File: config.mk
export PLATFORM = ihp-sg13g2
export DESIGN_NAME = mem_stage_lsu
export DESIGN_NICKNAME = d
export VERILOG_FILES = /design/src/rtl/mem_stage_pkg.sv /design/src/rtl/lsu_load_align.sv /design/src/rtl/mem_stage_lsu.sv
export SDC_FILE = /design/constraint.sdc
export NUM_CORES = 1
export LEC_CHECK = 0
export ABC_AREA = 1
export ABC_CLOCK_PERIOD_IN_PS = 1350
export BUFFER_PORTS_ARGS = -buffer_cell sg13g2_buf_2
export CAP_MARGIN = 40
export CORE_AREA = 20 20 184 187
export CTS_BUF_LIST = sg13g2_buf_16
export CTS_CLUSTER_SIZE = 7
export DETAILED_ROUTE_END_ITERATION = 6
export DIE_AREA = 0 0 204 207
export PLACE_DENSITY_LB_ADDON = 0.05
export REMOVE_ABC_BUFFERS = 1
export SLEW_MARGIN = 40
export SYNTH_ARGS = -nofsm -noshare
export SYNTH_HDL_FRONTEND = slang
export SYNTH_HIERARCHICAL = 1
export SYNTH_SLANG_ARGS = --single-unit
File: constraint.sdc
create_clock -name clk -period 1.35 [get_ports clk]
set_input_delay 0.0675 -clock clk [delete_from_list [all_inputs] [get_ports clk]]
set_output_delay 0.0675 -clock clk [all_outputs]
set_load 0.05 [all_outputs]
File: src/rtl/mem_stage_pkg.sv
// Shared types and lane helpers for the MEM-stage load/store unit.
// Byte-enable and offset helpers work on an 8-lane view; callers truncate.
package mem_stage_pkg;

  localparam logic [1:0] W_BYTE  = 2'b00;
  localparam logic [1:0] W_HALF  = 2'b01;
  localparam logic [1:0] W_WORD  = 2'b10;
  localparam logic [1:0] W_DWORD = 2'b11;

  typedef enum logic [1:0] {
    S_IDLE,
    S_REQ,
    S_WAIT_RD
  } state_e;

  function automatic logic [7:0] be_gen(
    input logic [1:0] width,
    input logic [2:0] off
  );
    unique case (width)
      W_BYTE:  be_gen = 8'h01 << off;
      W_HALF:  be_gen = 8'h03 << off;
      W_WORD:  be_gen = 8'h0F << off;
      default: be_gen = 8'hFF;
    endcase
  endfunction

  function automatic logic misaligned(
    input logic [1:0] width,
    input logic [2:0] off
  );
    unique case (width)
      W_HALF:  misaligned = off[0];
      W_WORD:  misaligned = (off[1:0] != 2'b00);
      W_DWORD: misaligned = (off != 3'b000);
      default: misaligned = 1'b0;
    endcase
  endfunction

  function automatic logic [2:0] align_off(
    input logic [1:0] width,
    input logic [2:0] off
  );
    unique case (width)
      W_HALF:  align_off = {off[2:1], 1'b0};
      W_WORD:  align_off = {off[2], 2'b00};
      W_DWORD: align_off = 3'b000;
      default: align_off = off;
    endcase
  endfunction

endpackage

File: src/rtl/lsu_load_align.sv
// Load data extraction: lane shift followed by sign/zero extension.
import mem_stage_pkg::*;

module lsu_load_align #(
  parameter int NB_DATA = 32,
  parameter int NB_OFF  = $clog2(NB_DATA/8)
) (
  input  logic [NB_DATA-1:0] rdata_i,
  input  logic [NB_OFF-1:0]  off_i,
  input  logic [1:0]         width_i,
  input  logic               sign_i,
  output logic [NB_DATA-1:0] data_o
);

  logic [NB_DATA-1:0] sh;
  logic [5:0]         msb;
  logic               fill;

  always_comb begin
    sh = rdata_i >> {off_i, 3'b000};
    unique case (width_i)
      W_BYTE:  msb = 6'd7;
      W_HALF:  msb = 6'd15;
      W_WORD:  msb = 6'd31;
      default: msb = 6'(NB_DATA-1);
    endcase
    fill   = sign_i & sh[msb];
    data_o = sh;
    for (int i = 0; i < NB_DATA; i++) begin
      if (i > int'(msb)) data_o[i] = fill;
    end
  end

endmodule

File: src/rtl/mem_stage_lsu.sv
// MEM stage with req/gnt/rvalid data-memory handshake and MEM/WB regs.
// Build option: LSU_MISALIGN_TRAP_EN turns misaligned ops into traps.
import mem_stage_pkg::*;

module mem_stage_lsu #(
  parameter int NB_DATA = 32,
  parameter int NB_ADDR = 8,
  parameter int NB_REG  = 5
) (
  input  logic                 clk,
  input  logic                 i_rst_n,
  input  logic                 i_halt,
  input  logic                 i_valid,
  input  logic [NB_DATA-1:0]   i_result,
  input  logic [NB_DATA-1:0]   i_data4Mem,
  input  logic [1:0]           i_width,
  input  logic                 i_sign_flag,
  input  logic                 i_memRead,
  input  logic                 i_memWrite,
  input  logic                 i_regWrite,
  input  logic                 i_mem2reg,
  input  logic [NB_REG-1:0]    i_reg2write,
  output logic                 o_mem_req,
  output logic                 o_mem_we,
  output logic [NB_ADDR-1:0]   o_mem_addr,
  output logic [NB_DATA/8-1:0] o_mem_be,
  output logic [NB_DATA-1:0]   o_mem_wdata,
  input  logic                 i_mem_gnt,
  input  logic                 i_mem_rvalid,
  input  logic [NB_DATA-1:0]   i_mem_rdata,
  output logic                 o_stall,
  output logic [NB_DATA-1:0]   o_reg_read,
  output logic [NB_DATA-1:0]   o_ALUresult,
  output logic [NB_REG-1:0]    o_reg2write,
  output logic                 o_regWrite,
  output logic                 o_mem2reg,
  output logic                 o_wb_valid,
  output logic                 o_misalign
);

  localparam int NB_BYTES = NB_DATA/8;
  localparam int NB_OFF   = $clog2(NB_BYTES);
`ifdef LSU_MISALIGN_TRAP_EN
  localparam bit TRAP = 1'b1;
`else
  localparam bit TRAP = 1'b0;
`endif

  state_e              state_q, state_d;
  logic [NB_DATA-1:0]  h_addr_q, h_addr_d;
  logic [NB_DATA-1:0]  h_wdata_q, h_wdata_d;
  logic [NB_BYTES-1:0] h_be_q, h_be_d;
  logic [2:0]          h_off_q, h_off_d;
  logic [1:0]          h_width_q, h_width_d;
  logic                h_sign_q, h_sign_d;
  logic                h_we_q, h_we_d;
  logic                h_rw_q, h_rw_d;
  logic                h_m2r_q, h_m2r_d;
  logic [NB_REG-1:0]   h_dst_q, h_dst_d;

  logic [NB_DATA-1:0]  rd_q, rd_d;
  logic [NB_DATA-1:0]  alu_q, alu_d;
  logic [NB_REG-1:0]   dst_q, dst_d;
  logic                rw_q, rw_d;
  logic                m2r_q, m2r_d;
  logic                wbv_q, wbv_d;
  logic                mis_q, mis_d;

  logic [2:0]          off_in, off_use;
  logic [7:0]          be8;
  logic [NB_DATA-1:0]  wdata_in, ld_data;
  logic                accept, memop, noop_in, mis_in;
  logic                done_st, done_ld;

  assign accept  = i_valid & ~i_halt;
  assign memop   = i_memRead | i_memWrite;
  assign off_in  = 3'(i_result[NB_OFF-1:0]);
  assign mis_in  = misaligned(i_width, off_in);
  assign noop_in = (NB_DATA == 32) && (i_width == W_DWORD);
  assign off_use = TRAP ? off_in : align_off(i_width, off_in);
  assign be8     = be_gen(i_width, off_use);

  always_comb begin
    unique case (i_width)
      W_BYTE:  wdata_in = {(NB_BYTES){i_data4Mem[7:0]}};
      W_HALF:  wdata_in = {(NB_DATA/16){i_data4Mem[15:0]}};
      W_WORD:  wdata_in = {(NB_DATA/32){i_data4Mem[31:0]}};
      default: wdata_in = i_data4Mem;
    endcase
  end

  lsu_load_align #(.NB_DATA(NB_DATA)) u_align (
    .rdata_i (i_mem_rdata),
    .off_i   (h_off_q[NB_OFF-1:0]),
    .width_i (h_width_q),
    .sign_i  (h_sign_q),
    .data_o  (ld_data)
  );

  always_comb begin
    state_d   = state_q;
    h_addr_d  = h_addr_q;
    h_wdata_d = h_wdata_q;
    h_be_d    = h_be_q;
    h_off_d   = h_off_q;
    h_width_d = h_width_q;
    h_sign_d  = h_sign_q;
    h_we_d    = h_we_q;
    h_rw_d    = h_rw_q;
    h_m2r_d   = h_m2r_q;
    h_dst_d   = h_dst_q;
    rd_d      = rd_q;
    alu_d     = alu_q;
    dst_d     = dst_q;
    rw_d      = rw_q;
    m2r_d     = m2r_q;
    mis_d     = mis_q;
    wbv_d     = 1'b0;
    done_st   = 1'b0;
    done_ld   = 1'b0;
    unique case (state_q)
      S_IDLE: begin
        if (accept) begin
          case (1'b1)
            (!memop || noop_in || (TRAP && mis_in)): begin
              rd_d  = '0;
              alu_d = i_result;
              dst_d = i_reg2write;
              rw_d  = i_regWrite & ~memop;
              m2r_d = i_mem2reg;
              mis_d = memop & ~noop_in & mis_in;
              wbv_d = 1'b1;
            end
            default: begin
              h_addr_d  = i_result;
              h_wdata_d = wdata_in;
              h_be_d    = be8[NB_BYTES-1:0];
              h_off_d   = off_use;
              h_width_d = i_width;
              h_sign_d  = i_sign_flag;
              h_we_d    = i_memWrite;
              h_rw_d    = i_regWrite;
              h_m2r_d   = i_mem2reg;
              h_dst_d   = i_reg2write;
              state_d   = S_REQ;
            end
          endcase
        end
      end
      S_REQ: begin
        if (i_mem_gnt) begin
          done_st = h_we_q;
          done_ld = ~h_we_q & i_mem_rvalid;
          if (!h_we_q && !i_mem_rvalid) state_d = S_WAIT_RD;
        end
      end
      S_WAIT_RD: done_ld = i_mem_rvalid;
      default:   state_d = S_IDLE;
    endcase
    if (done_st || done_ld) begin
      rd_d    = done_ld ? ld_data : '0;
      alu_d   = h_addr_q;
      dst_d   = h_dst_q;
      rw_d    = h_rw_q & done_ld;
      m2r_d   = h_m2r_q;
      mis_d   = 1'b0;
      wbv_d   = 1'b1;
      state_d = S_IDLE;
    end
  end

  always_ff @(posedge clk or negedge i_rst_n) begin
    if (!i_rst_n) begin
      state_q   <= S_IDLE;
      h_addr_q  <= '0;
      h_wdata_q <= '0;
      h_be_q    <= '0;
      h_off_q   <= '0;
      h_width_q <= '0;
      h_sign_q  <= 1'b0;
      h_we_q    <= 1'b0;
      h_rw_q    <= 1'b0;
      h_m2r_q   <= 1'b0;
      h_dst_q   <= '0;
      rd_q      <= '0;
      alu_q     <= '0;
      dst_q     <= '0;
      rw_q      <= 1'b0;
      m2r_q     <= 1'b0;
      wbv_q     <= 1'b0;
      mis_q     <= 1'b0;
    end else begin
      state_q   <= state_d;
      h_addr_q  <= h_addr_d;
      h_wdata_q <= h_wdata_d;
      h_be_q    <= h_be_d;
      h_off_q   <= h_off_d;
      h_width_q <= h_width_d;
      h_sign_q  <= h_sign_d;
      h_we_q    <= h_we_d;
      h_rw_q    <= h_rw_d;
      h_m2r_q   <= h_m2r_d;
      h_dst_q   <= h_dst_d;
      rd_q      <= rd_d;
      alu_q     <= alu_d;
      dst_q     <= dst_d;
      rw_q      <= rw_d;
      m2r_q     <= m2r_d;
      wbv_q     <= wbv_d;
      mis_q     <= mis_d;
    end
  end

  assign o_stall     = (state_q != S_IDLE);
  assign o_mem_req   = (state_q == S_REQ);
  assign o_mem_we    = o_mem_req & h_we_q;
  assign o_mem_addr  = h_addr_q[NB_ADDR+NB_OFF-1:NB_OFF];
  assign o_mem_be    = h_be_q;
  assign o_mem_wdata = h_wdata_q;
  assign o_reg_read  = rd_q;
  assign o_ALUresult = alu_q;
  assign o_reg2write = dst_q;
  assign o_regWrite  = rw_q;
  assign o_mem2reg   = m2r_q;
  assign o_wb_valid  = wbv_q;
  assign o_misalign  = mis_q;

endmodule

==> impl_results.md, run 1 <==
* Comb pwr share at between 20% and 30%
* Worst path bufs/invs at 6
* Max VDD drop at 20800 uV
* Initial antenna violation count at 0
* Synth top area share at about 54%
* CP endpoint kind: flip-flop
* Global-route wire length before repair at about 51000 um
* Most area-consuming cells after synthesis: dfrbpq_1 (54%), nand2_1 (8.5%), a21oi_1 (7.4%)
* GRT Total Usage at a little over a tenth
* Number of port buffers at 233
* Most common cell after layout, fill and taps aside: buf_2
* Chip Width at about 200 um
* Post-DR wirelength/cell at 25.6 um
* Post-route ant nets at 0
* Clock Pin Slew Worst Setup and Hold Paths at around 0.020 ns
* Sequential power share at about two fifths
* Routed vias/inst at ~5.5
* Rel. slew slack at 85.9%
* Worst hold slack at 0.0109 ns
* Worst Path Arrival at ~1.4 ns
* Internal at roughly 17 mW
* Layout Nets at approximately 1400
* DR iter-0 viols at between 200 and 300
* Dpl hpwl at roughly 25000 um
* Tightest Pin Transition at about 0.35 ns
* Vias in the first global route at 7538
* DR WL Metal3 at 15700 um
* Lkg Pwr at ~630 nW
* Skew final at slightly above 0.006 ns
* Final Instance Area at 19600 um2
* # rows at 43
* Placed cells at between 1000 and 1500
* Diodes inserted at 0
* Largest net degree at the start of global routing at 17
* Synth Instances at between 800 and 900
* Core area at 26600 um2
* Min Tclk post-route at around 1.3 ns
* Fmax at a little under 800 MHz
* Switching part of the total power at between 30 and 40%
* CTS Buffer Depth at 3
* Crit-path max FO at 8
* Hold Path Class: input pin to flip-flop
* Max cap viols at 0
* Placed Area at approximately 16000 um2
* Final worst-path cycle share at between 90% and 100%
* Fin worst setup slack at between 0.08 and 0.09 ns
* Clock latency on the worst-skew pair at between 0.2 and 0.3 ns
* Initial cell density of the core at between 50% and 60%
* Seq/Total Area, Yosys at between 50% and 60%
* Final GP Congestion at roughly 0.6
* CTS buffer count at 49
* Max-fanout violation count at 1
* Grt total ovfl at 0
* Crit path kind: input pin to flip-flop
* Post-synthesis mux area share at under 10%
* Total die area at between 40000 and 50000 um2
* Final Core Density at around 74%
* CTS tree: done
* Reg2reg setup slack at around 0.13 ns
* Ports at 234
* Library cells used by synthesis at 27
* Switching power at roughly 7.5 mW
* Clk pwr share at between 20% and 30%
* #FFs+latches synth at 156
* Synthesis Warnings at 4
* Drt pass-1 iters at 4
* Synthesized area per cell at ~16 um2
* Worst path max stage delay at 0.37 ns
* Die H at roughly 210 um
* Xor and xnor fraction of the mapped netlist area at 0%
* PD cells at between 1000 and 1500 nW/um2
* WL Metal2 at 16800 um
* CP max-delay cell: dlygate4sd3_1
* Violated checks: fanout limit
* CTS HTree Levels at 5
* Area grow syn2layout at 39.6%
* Placement Setup Slack at roughly 0.094 ns
* Slew Viols, Final at 0
* Final Hold Vio Count at 0
* Num tapcells at 0
* # setup viols final at 0
* Compound-Gate Fraction of Synth Area at between 10% and 20%
* Drc violations at 0
* Crit-path leading delay family: buffers and inverters
* Main combinational cell family by area after synthesis: simple AND/OR/NAND/NOR gates
* Mapped Area at 14000 um2
* Final cell count without fillers at 1305
* Vias at between 7000 and 8000
* Leading cell types in the layout, fill and taps excluded: buf_2 (248), nand2_1 (165), dfrbpq_1 (155)
* Critical Path RT at ~1.5 ns
* Clock root cell: buf_16
* Worst path cell trace: dlygate4sd3_1 -> buf_2 -> inv_1 -> nor2_1 -> nand2_1 -> nand2_1 -> nand2_2 -> nand2_2 -> inv_8 -> buf_1 -> buf_1 -> nor2_1 -> a21oi_1
* Drt total wl at between 30000 and 40000 um
* Share of layout cells above drive strength 1 at approximately a quarter
* CP Launch Type: input pin
* Status: complete, but fails checks
* Sink Count at between 150 and 200
* Yosys top cell by area: dfrbpq_1
* Simple-gate share of the synthesized area at between 10% and 20%
* Metal4 wire len at around 840 um
## worst paths after layout
kind / start / cells past startpoint / to
worst min register to register: o_misalign / 1 / o_misalign
min in group asynchronous: i_rst_n / 2 / h_addr_q[12]
worst min-delay path: i_result[16] / 3 / h_addr_q[16]
max in group asynchronous: i_rst_n / 4 / o_reg_read[5]
worst max register to register: state_q[0] / 10 / o_ALUresult[14]
worst max-delay path: i_mem_gnt / 13 / o_ALUresult[15]
## Yosys cell counts, drive strengths merged
library cell    n
a21o            8
a21oi         114
a221oi          1
a22oi          15
and2            2
buf            64
dfrbpq        156
inv           108
mux2           17
nand2         181
nand2b         25
nand3          10
nor2           85
nor2b           4
nor3            1
o21ai         103
## worst reg2reg max path: cells and delay by family (launching register included)
kind,cells,stage delay [ns]
simple gates,5,0.46
buf+inv,4,0.42
compound gates,1,0.04
flops,1,0.19
## layout make-up
class / instances / area, um2
flip-flops and latches: 156 / 7640
fillers: 1145 / 7000
multi-input cells: 566 / 4950
repair buffers: 422 / 4140
clock buffers: 49 / 2220
inverters: 108 / 624
clock inverters: 4 / 21.8
## flip-flops by register name, indices dropped and copies added (netlist names)
register     count
h_m2r_q          1
state_q          2
h_off_q          2
h_addr_q        32
h_dst_q          5
o_reg_read      32
h_sign_q         1
h_width_q        2
o_mem_be         4
o_misalign       1
o_ALUresult     32
o_regWrite       1
o_reg2write      5
o_mem_wdata     32
h_rw_q           1
h_we_q           1
o_wb_valid       1
o_mem2reg        1
## power groups by stage
stage / registers (mW) / clock network (mW) / logic, mW
3_3_place_gp: 9.88 / 0 / 7.04
3_5_place_dp: 9.89 / 0 / 7.13
5_1_grt: 10.1 / 7.36 / 7.82
6_report: 9.88 / 7.11 / 7.25
4_1_cts: 9.89 / 7.16 / 7.26
2_1_floorplan: 12.3 / 0 / 2.27
## what timing repair did
action	in CTS	in global routing
resized for setup	0	4
endpoints found under the setup margin	0	21
setup buffers	0	4
hold endpoints to repair	62	0
hold buffers	63	0
## logic make-up (layout without fill, tap and decap cells)
| family | after synthesis | count (layout) |
|---|---|---|
| compound gates | 241 | 241 |
| buf+inv | 172 | 583 |
| flops | 156 | 156 |
| mux | 17 | 17 |
| simple gates | 308 | 308 |
## metal layers
metal	share of wire, %	GRT usage (%)	vias up
Metal5	0	0	-
Metal3	47	17.3	126
Metal1	-	-	3802
Metal2	50	25.3	3230
Metal4	2.5	0.159	0
## per-stage QoR
step	total power [mW]	setup TNS, ns
after floorplan	14.6	-197.09
after global placement	16.9	0
after detailed placement	17.0	0
after CTS	24.3	0
after global routing	25.2	-0.00105
final	24.2	0
Note: power is estimated with default switching activity, not from simulation.
==> run 2, diff against run 1 <==
CORE_AREA = 20 20 181 184   (was 20 20 184 187)
DIE_AREA = 0 0 201 204   (was 0 0 204 207)
SYNTH_HIERARCHICAL = not set   (was 1)
==> run 2 against run 1 <==
Compared with the run above: the flow still finishes with violations (fanout limit); clock skew down 0.00074 ns; wire length grew 1.2%; worst hold slack better by 0.013 ns; clock power about the same; maximum frequency fell by 1.5%; sequential cell count did not move; utilization is 1.3 points higher; global-route usage up 0.41 points; critical endpoint is now h_addr_q[23]; sequential share of layout area is 0.96 points higher; combinational power increased by 1%.
==> impl_results.md, run 2 <==
* Status: complete, but fails checks
* Violated checks: fanout limit
* Number of port buffers at around 230
* Main combinational cell family by area after synthesis: compound AO/OA/AOI/OAI gates
* Final Hold Vio Count at 0
* Initial cell density of the core at 52.9%
* RSZ-0062 raised after global routing: no
* GRT Total Usage at a little over a tenth
* Largest net degree at the start of global routing at 17
* Final worst-path cycle share at between 90% and 100%
* Crit path kind: input pin to flip-flop
* Most area-consuming cells after synthesis: dfrbpq_1 (57%), nand2_1 (9.8%), o21ai_1 (7.1%)
* Mapped Area at roughly 14000 um2
* Final cell count without fillers at 1188
* Dpl hpwl at 25700 um
* Worst hold slack at 0.0240 ns
* Global-route wire length before repair at ~51000 um
* Die H at a little over 200 um
* Yosys top cell by area: dfrbpq_1
* # setup viols final at 0
* Ports at roughly 230
* CTS buffer count at 49
* Num tapcells at 0
* Worst path cell trace: dlygate4sd3_1 -> buf_2 -> inv_1 -> a22oi_1 -> nand2_2 -> buf_4 -> buf_1 -> buf_1 -> mux2_1
* Most common cell after layout, fill and taps aside: buf_2
* Final GP Congestion at approximately 0.59
* Grt total ovfl at 0
* Core area at 25500 um2
* Worst path bufs/invs at 6
* Routed vias/inst at between 5 and 6
* Initial antenna violation count at 0
* Layout Nets at 1300
* Commonest cells in the netlist: nand2_1 (182), dfrbpq_1 (156), o21ai_1 (105), inv_1 (83), mux2_1 (48)
* Slew Viols, Final at 0
* Synthesized area per cell at about 17 um2
* DR iter-0 viols at ~430
* Critical Path RT at between 1.5 and 2 ns
* Max VDD drop at 32400 uV
* Post-route ant nets at 0
* CP dominant cell by count: buf_1
* Seq/Total Area, Yosys at 56.6%
* Crit-path max FO at 8
* Total die area at about 40000 um2
* Vias in the first global route at about 7200
* CP max-delay cell: dlygate4sd3_1
* Metal4 wire len at about 1200 um
* Commonest register cell after synthesis: dfrbpq_1
* Hold Path Class: input pin to flip-flop
* # rows at 42
* Placed cells at 1070
* Skew final at ~0.0053 ns
* Worst Path Arrival at 1.45 ns
* Xor and xnor fraction of the mapped netlist area at 0%
* Max-fanout violation count at 1
* Drt total wl at about 34000 um
* Crit-path leading delay family: buffers and inverters
* DR WL Metal3 at 14700 um
* Simple-gate share of the synthesized area at about 14%
* Library cells used by synthesis at 26
* Share of layout cells above drive strength 1 at approximately 29%
* Post-synthesis mux area share at 6.45%
* Synth top area share at 56.6%
* Leading cell types in the layout, fill and taps excluded: buf_2 (252), nand2_1 (182), dfrbpq_1 (155)
* Drt pass-1 iters at 4
* #FFs+latches synth at ~160
* Fin worst setup slack at 0.0672 ns
* Clock Pin Slew Worst Setup and Hold Paths at roughly 0.02 ns
* Sink Count at roughly 160
* WL Metal2 at roughly 18000 um
* Placement Setup Slack at roughly 0.044 ns
* CTS Buffer Depth at 3
* CTS HTree Levels at 5
* Lkg Pwr at about 580 nW
* Drc violations at 0
* Clock root cell: buf_16
* Chip Width at between 200 and 250 um
* Diodes inserted at 0
* CP endpoint kind: flip-flop
* CP Launch Type: input pin
* Min Tclk post-route at between 1 and 1.5 ns
* CTS tree: done
* Tightest Pin Transition at ~0.39 ns
* Worst path max stage delay at around 0.37 ns
* Post-DR wirelength/cell at between 20 and 30 um
* Count leader, synth: nand2_1
* Synth Instances at a little under 800
* Vias at just under 7000
* Compound-Gate Fraction of Synth Area at around 14%
* PD cells at between 1000 and 1500 nW/um2
* Max cap viols at 0
* Clock latency on the worst-skew pair at a little under 0.3 ns
* Rel. slew slack at 84.5%
* Area grow syn2layout at 41.7%
* Synthesis Warnings at 1
* Fmax at about 780 MHz
run 2: changes by cell type after synthesis, sizes merged, moves of 2 or more:
cell / delta
nand3: -2
nor2: -75
a21oi: -80
a22oi: +24
o21ai: +2
mux2: +31
nand2: +14
and2: -2
nand2b: -6
inv: -18
buf: -8
a221oi: +6
run 2: metrics by stage:
step | instance area (um2) | power, mW | util, % | TNS (ns)
4_1_cts | 19100 | 24.3 | 74.7 | 0
5_1_grt | 19100 | 25.3 | 74.9 | 0
2_1_floorplan | 12800 | 14.5 | - | -74.24
6_report | 19100 | 24.3 | 74.9 | 0
3_3_place_gp | 15800 | 16.9 | 61.9 | 0
3_5_place_dp | 15800 | 17.1 | 61.9 | 0
run 2: layer usage:
layer	track usage, %	part of all wire [%]
Metal2	27.2	53
Metal3	17.0	44
Metal4	0.319	3.5
Metal5	0	0
run 2: timing repair:
action                                  CTS  global route
hold endpoints to repair                 92             0
hold buffers                             62             0
resized for setup                         0            14
endpoints found under the setup margin    0            55
setup buffers                             0             3
run 2: final timing paths:
kind | start | cells after the start | endpoint | slack (ns)
min reg2reg | o_misalign | 1 | o_misalign | 0.28
min in group asynchronous | i_rst_n | 2 | h_addr_q[4] | 0.09
min | i_data4Mem[10] | 3 | o_mem_wdata[26] | 0.02
max in group asynchronous | i_rst_n | 4 | o_ALUresult[28] | 0.77
max | i_memWrite | 9 | h_addr_q[23] | 0.07
max reg2reg | state_q[1] | 7 | o_ALUresult[18] | 0.11
run 2: final cells by class:
type                            instances  area, um2
Fill cell                            1073       6400
Sequential cell                       156       7640
Timing Repair Buffer                  411       4100
Clock inverter                          4       21.8
Multi-Input combinational cell        478       4620
Inverter                               90        521
Clock buffer                           49       2220
run 2: tightest hold or removal path, stage by stage:
cell	delay (ns)
buf_2	0.07
a21oi_1	0.08
o21ai_1	0.06
run 2: cell families (layout without fill, tap and decap cells):
kind of cell,after synthesis,after routing
AND/OR/NAND/NOR,238,238
flip-flops,156,156
multiplexers,48,48
buffers and inverters,146,554
AO/OA/AOI/OAI,192,192
run 2: where the power goes:
group | switching, mW | internal [mW]
Combinational | 4.88 | 2.45
Sequential | 0.784 | 9.16
Clock | 1.82 | 5.26
==> run 3, diff against run 2 <==
REMOVE_ABC_BUFFERS = not set   (was 1)
==> run 3 against run 2 <==
Compared with the run above: the flow still finishes with violations (fanout limit); die area is the same; sequential share of layout area is 0.29 points higher; wire length rose by 1.3%; register-to-register slack got worse by 0.03 ns; worst hold slack got worse by 0.011 ns; worst setup slack improved by 0.011 ns; clock power barely moved; critical path depth did not move; clock skew rose by 0.0025 ns; sequential power about the same; combinational power fell by 1%; highest routed layer is now Metal5.
==> impl_results.md, run 3 (synthesized netlist as in run 2, its figures left out) <==
* Min Tclk post-route at around 1.3 ns
* Metal3 Use GR at 16.6%
* Crit-path leading delay family: buffers and inverters
* Leading cell types in the layout, fill and taps excluded: buf_2 (255), nand2_1 (182), dfrbpq_1 (156)
* Instance count on the critical path at 9
* Syn nets at a little under 900
* Multi-input logic area at between 4000 and 5000 um2
* Worst hold slack at ~0.013 ns
* Share of layout cells above drive strength 1 at between 20 and 30%
* Number of port buffers at roughly 230
* CTS buffer count at 49
* Vias in the first global route at slightly above 7000
* Worst path max stage delay at about 0.38 ns
* Fillers at between 1000 and 1500
* Drc violations at 0
* Total die area at 41000 um2
* Worst hold path depth at 2
* Violated checks: fanout limit
* Grt Metal2 use at 28.0%
* CTS tree: done
* CTS HTree Levels at 5
* Status: complete, but fails checks
* Post-DR wirelength/cell at a little under 30 um
* Initial cell density of the core at between 50% and 60%
* Grt total ovfl at 0
* Hold Path Class: input pin to flip-flop
* Final worst-path cycle share at between 90% and 100%
* Most common cell after layout, fill and taps aside: buf_2
* CTS Buffer Depth at 3
* Die H at between 200 and 250 um
* RSZ-0062 raised after global routing: no
* Final GP Congestion at approximately 0.6
* Placed cells at 1062
* Final cell count without fillers at approximately 1200
* GRT Total Usage at a little over a tenth
* Worst path bufs/invs at 6
* Lkg Pwr at a little under 600 nW
* Sequential cell area at 7640 um2
* Worst Path Arrival at 1.43 ns
* Post-route ant nets at 0
* PD cells at between 1000 and 1500 nW/um2
* Routed vias/inst at about 6
* CP dominant cell by count: buf_1
* Global-route wire length before repair at about 51000 um
* Crit path kind: input pin to flip-flop
* Max-fanout violation count at 1
* Drt total wl at 34200 um
* Comb pwr share at 29.8%
* Rel. slew slack at a little under nine tenths
* Ports at ~230
* Setup TNS at 0 ns
* Clock latency on the worst-skew pair at 0.29 ns
* Sink Count at between 150 and 200
* Largest net degree at the start of global routing at 17
* Reg2Reg Depth at 11
* # setup viols final at 0
* Post-CTS Setup Inserts at 0
* Skew final at around 0.0079 ns
* Worst path cell trace: dlygate4sd3_1 -> buf_2 -> inv_1 -> a22oi_1 -> nand2_2 -> buf_4 -> buf_1 -> buf_1 -> mux2_1
* Metal4 Usage GRT at less than 1%
* Switching power at 7.52 mW
* Layer carrying the most global-route usage: Metal2
* Area grow syn2layout at 40.6%
* CP max-delay cell: dlygate4sd3_1
* Switching part of the total power at 30.9%
* Tightest Pin Transition at approximately 0.37 ns
* Layout Nets at about 1300
* Max cap viols at 0
* Max VDD drop at between 30000 and 40000 uV
* Num tapcells at 0
* Clock root cell: buf_16
* Chip Width at between 200 and 250 um
* Initial antenna violation count at 0
* Fmax at approximately 790 MHz
* CP Launch Type: input pin
* Critical Path RT at around 1.5 ns
* Final Hold Vio Count at 0
* # rows at 42
* Drt pass-1 iters at 5
* Slew Viols, Final at 0
* DR iter-0 viols at ~340
* Sequential power share at between 40% and 50%
* Clk pwr share at about 30%
* Core area at between 20000 and 30000 um2
* Clock Pin Slew Worst Setup and Hold Paths at around 0.020 ns
* Dpl hpwl at 26300 um
* CP endpoint kind: flip-flop
* Crit-path max FO at 7
* Vias at roughly 6900
* Internal at between 15 and 20 mW
* Diodes inserted at 0
## run 3: cell types whose count changed in the layout (fill, tap and decap cells not counted)
cell,delta
dfrbpq_2,-1
nor2_1,-1
buf_2,+3
buf_4,-3
dfrbpq_1,+1
buf_8,-1
nor2_2,+1
buf_1,-10
dlygate4sd3_1,-2
## run 3: area by class of cell
cell class              count  share of cell area, %
clock buffers              49                   11.7
clock inverters             4                  0.115
inverters                  90                   2.74
multi-input cells         478                   24.4
flip-flops and latches    156                   40.2
repair buffers            398                   20.8
## run 3: stage by stage
| stage | total power [mW] | cell area (um2) | utilization [%] | setup WS [ns] |
|---|---|---|---|---|
| floorplan | 15.0 | 13500 | - | 0.00768 |
| global placement | 16.9 | 15800 | 61.7 | 0.125 |
| finish | 24.3 | 19000 | 74.4 | 0.0783 |
| detailed placement | 17.1 | 15800 | 61.7 | 0.0377 |
| CTS | 24.4 | 19000 | 74.3 | 0.0490 |
| global route | 25.3 | 19000 | 74.4 | 0.000602 |
## run 3: worst paths after layout
check / from / to / slack, ns
min in group asynchronous: i_rst_n / o_reg_read[21] / 0.18
worst max-delay path: i_memWrite / o_mem_wdata[14] / 0.08
worst min register to register: o_reg_read[24] / o_reg_read[24] / 0.29
worst max register to register: state_q[0] / o_ALUresult[31] / 0.08
max in group asynchronous: i_rst_n / state_q[0] / 0.76
worst min-delay path: i_result[11] / h_addr_q[11] / 0.01
## run 3: power by group through the flow
stage          clock network [mW]  logic (mW)  registers [mW]
3_5_place_dp                    0        7.12            9.98
2_1_floorplan                   0        3.04            12.0
6_report                     7.11        7.26            9.97
5_1_grt                      7.36        7.80            10.1
4_1_cts                      7.14        7.27            9.98
3_3_place_gp                    0        7.01            9.93
## run 3: metal layers
metal / wire, um / vias up
Metal5: 41 / -
Metal3: 14400 / 229
Metal1: - / 3474
Metal4: 1600 / 4
Metal2: 18100 / 3187
## run 3: repair_timing
action | 4_1_cts | 5_1_grt
hold endpoints to repair | 89 | 0
endpoints found under the setup margin | 0 | 25
hold buffers | 60 | 0
resized for setup | 0 | 8
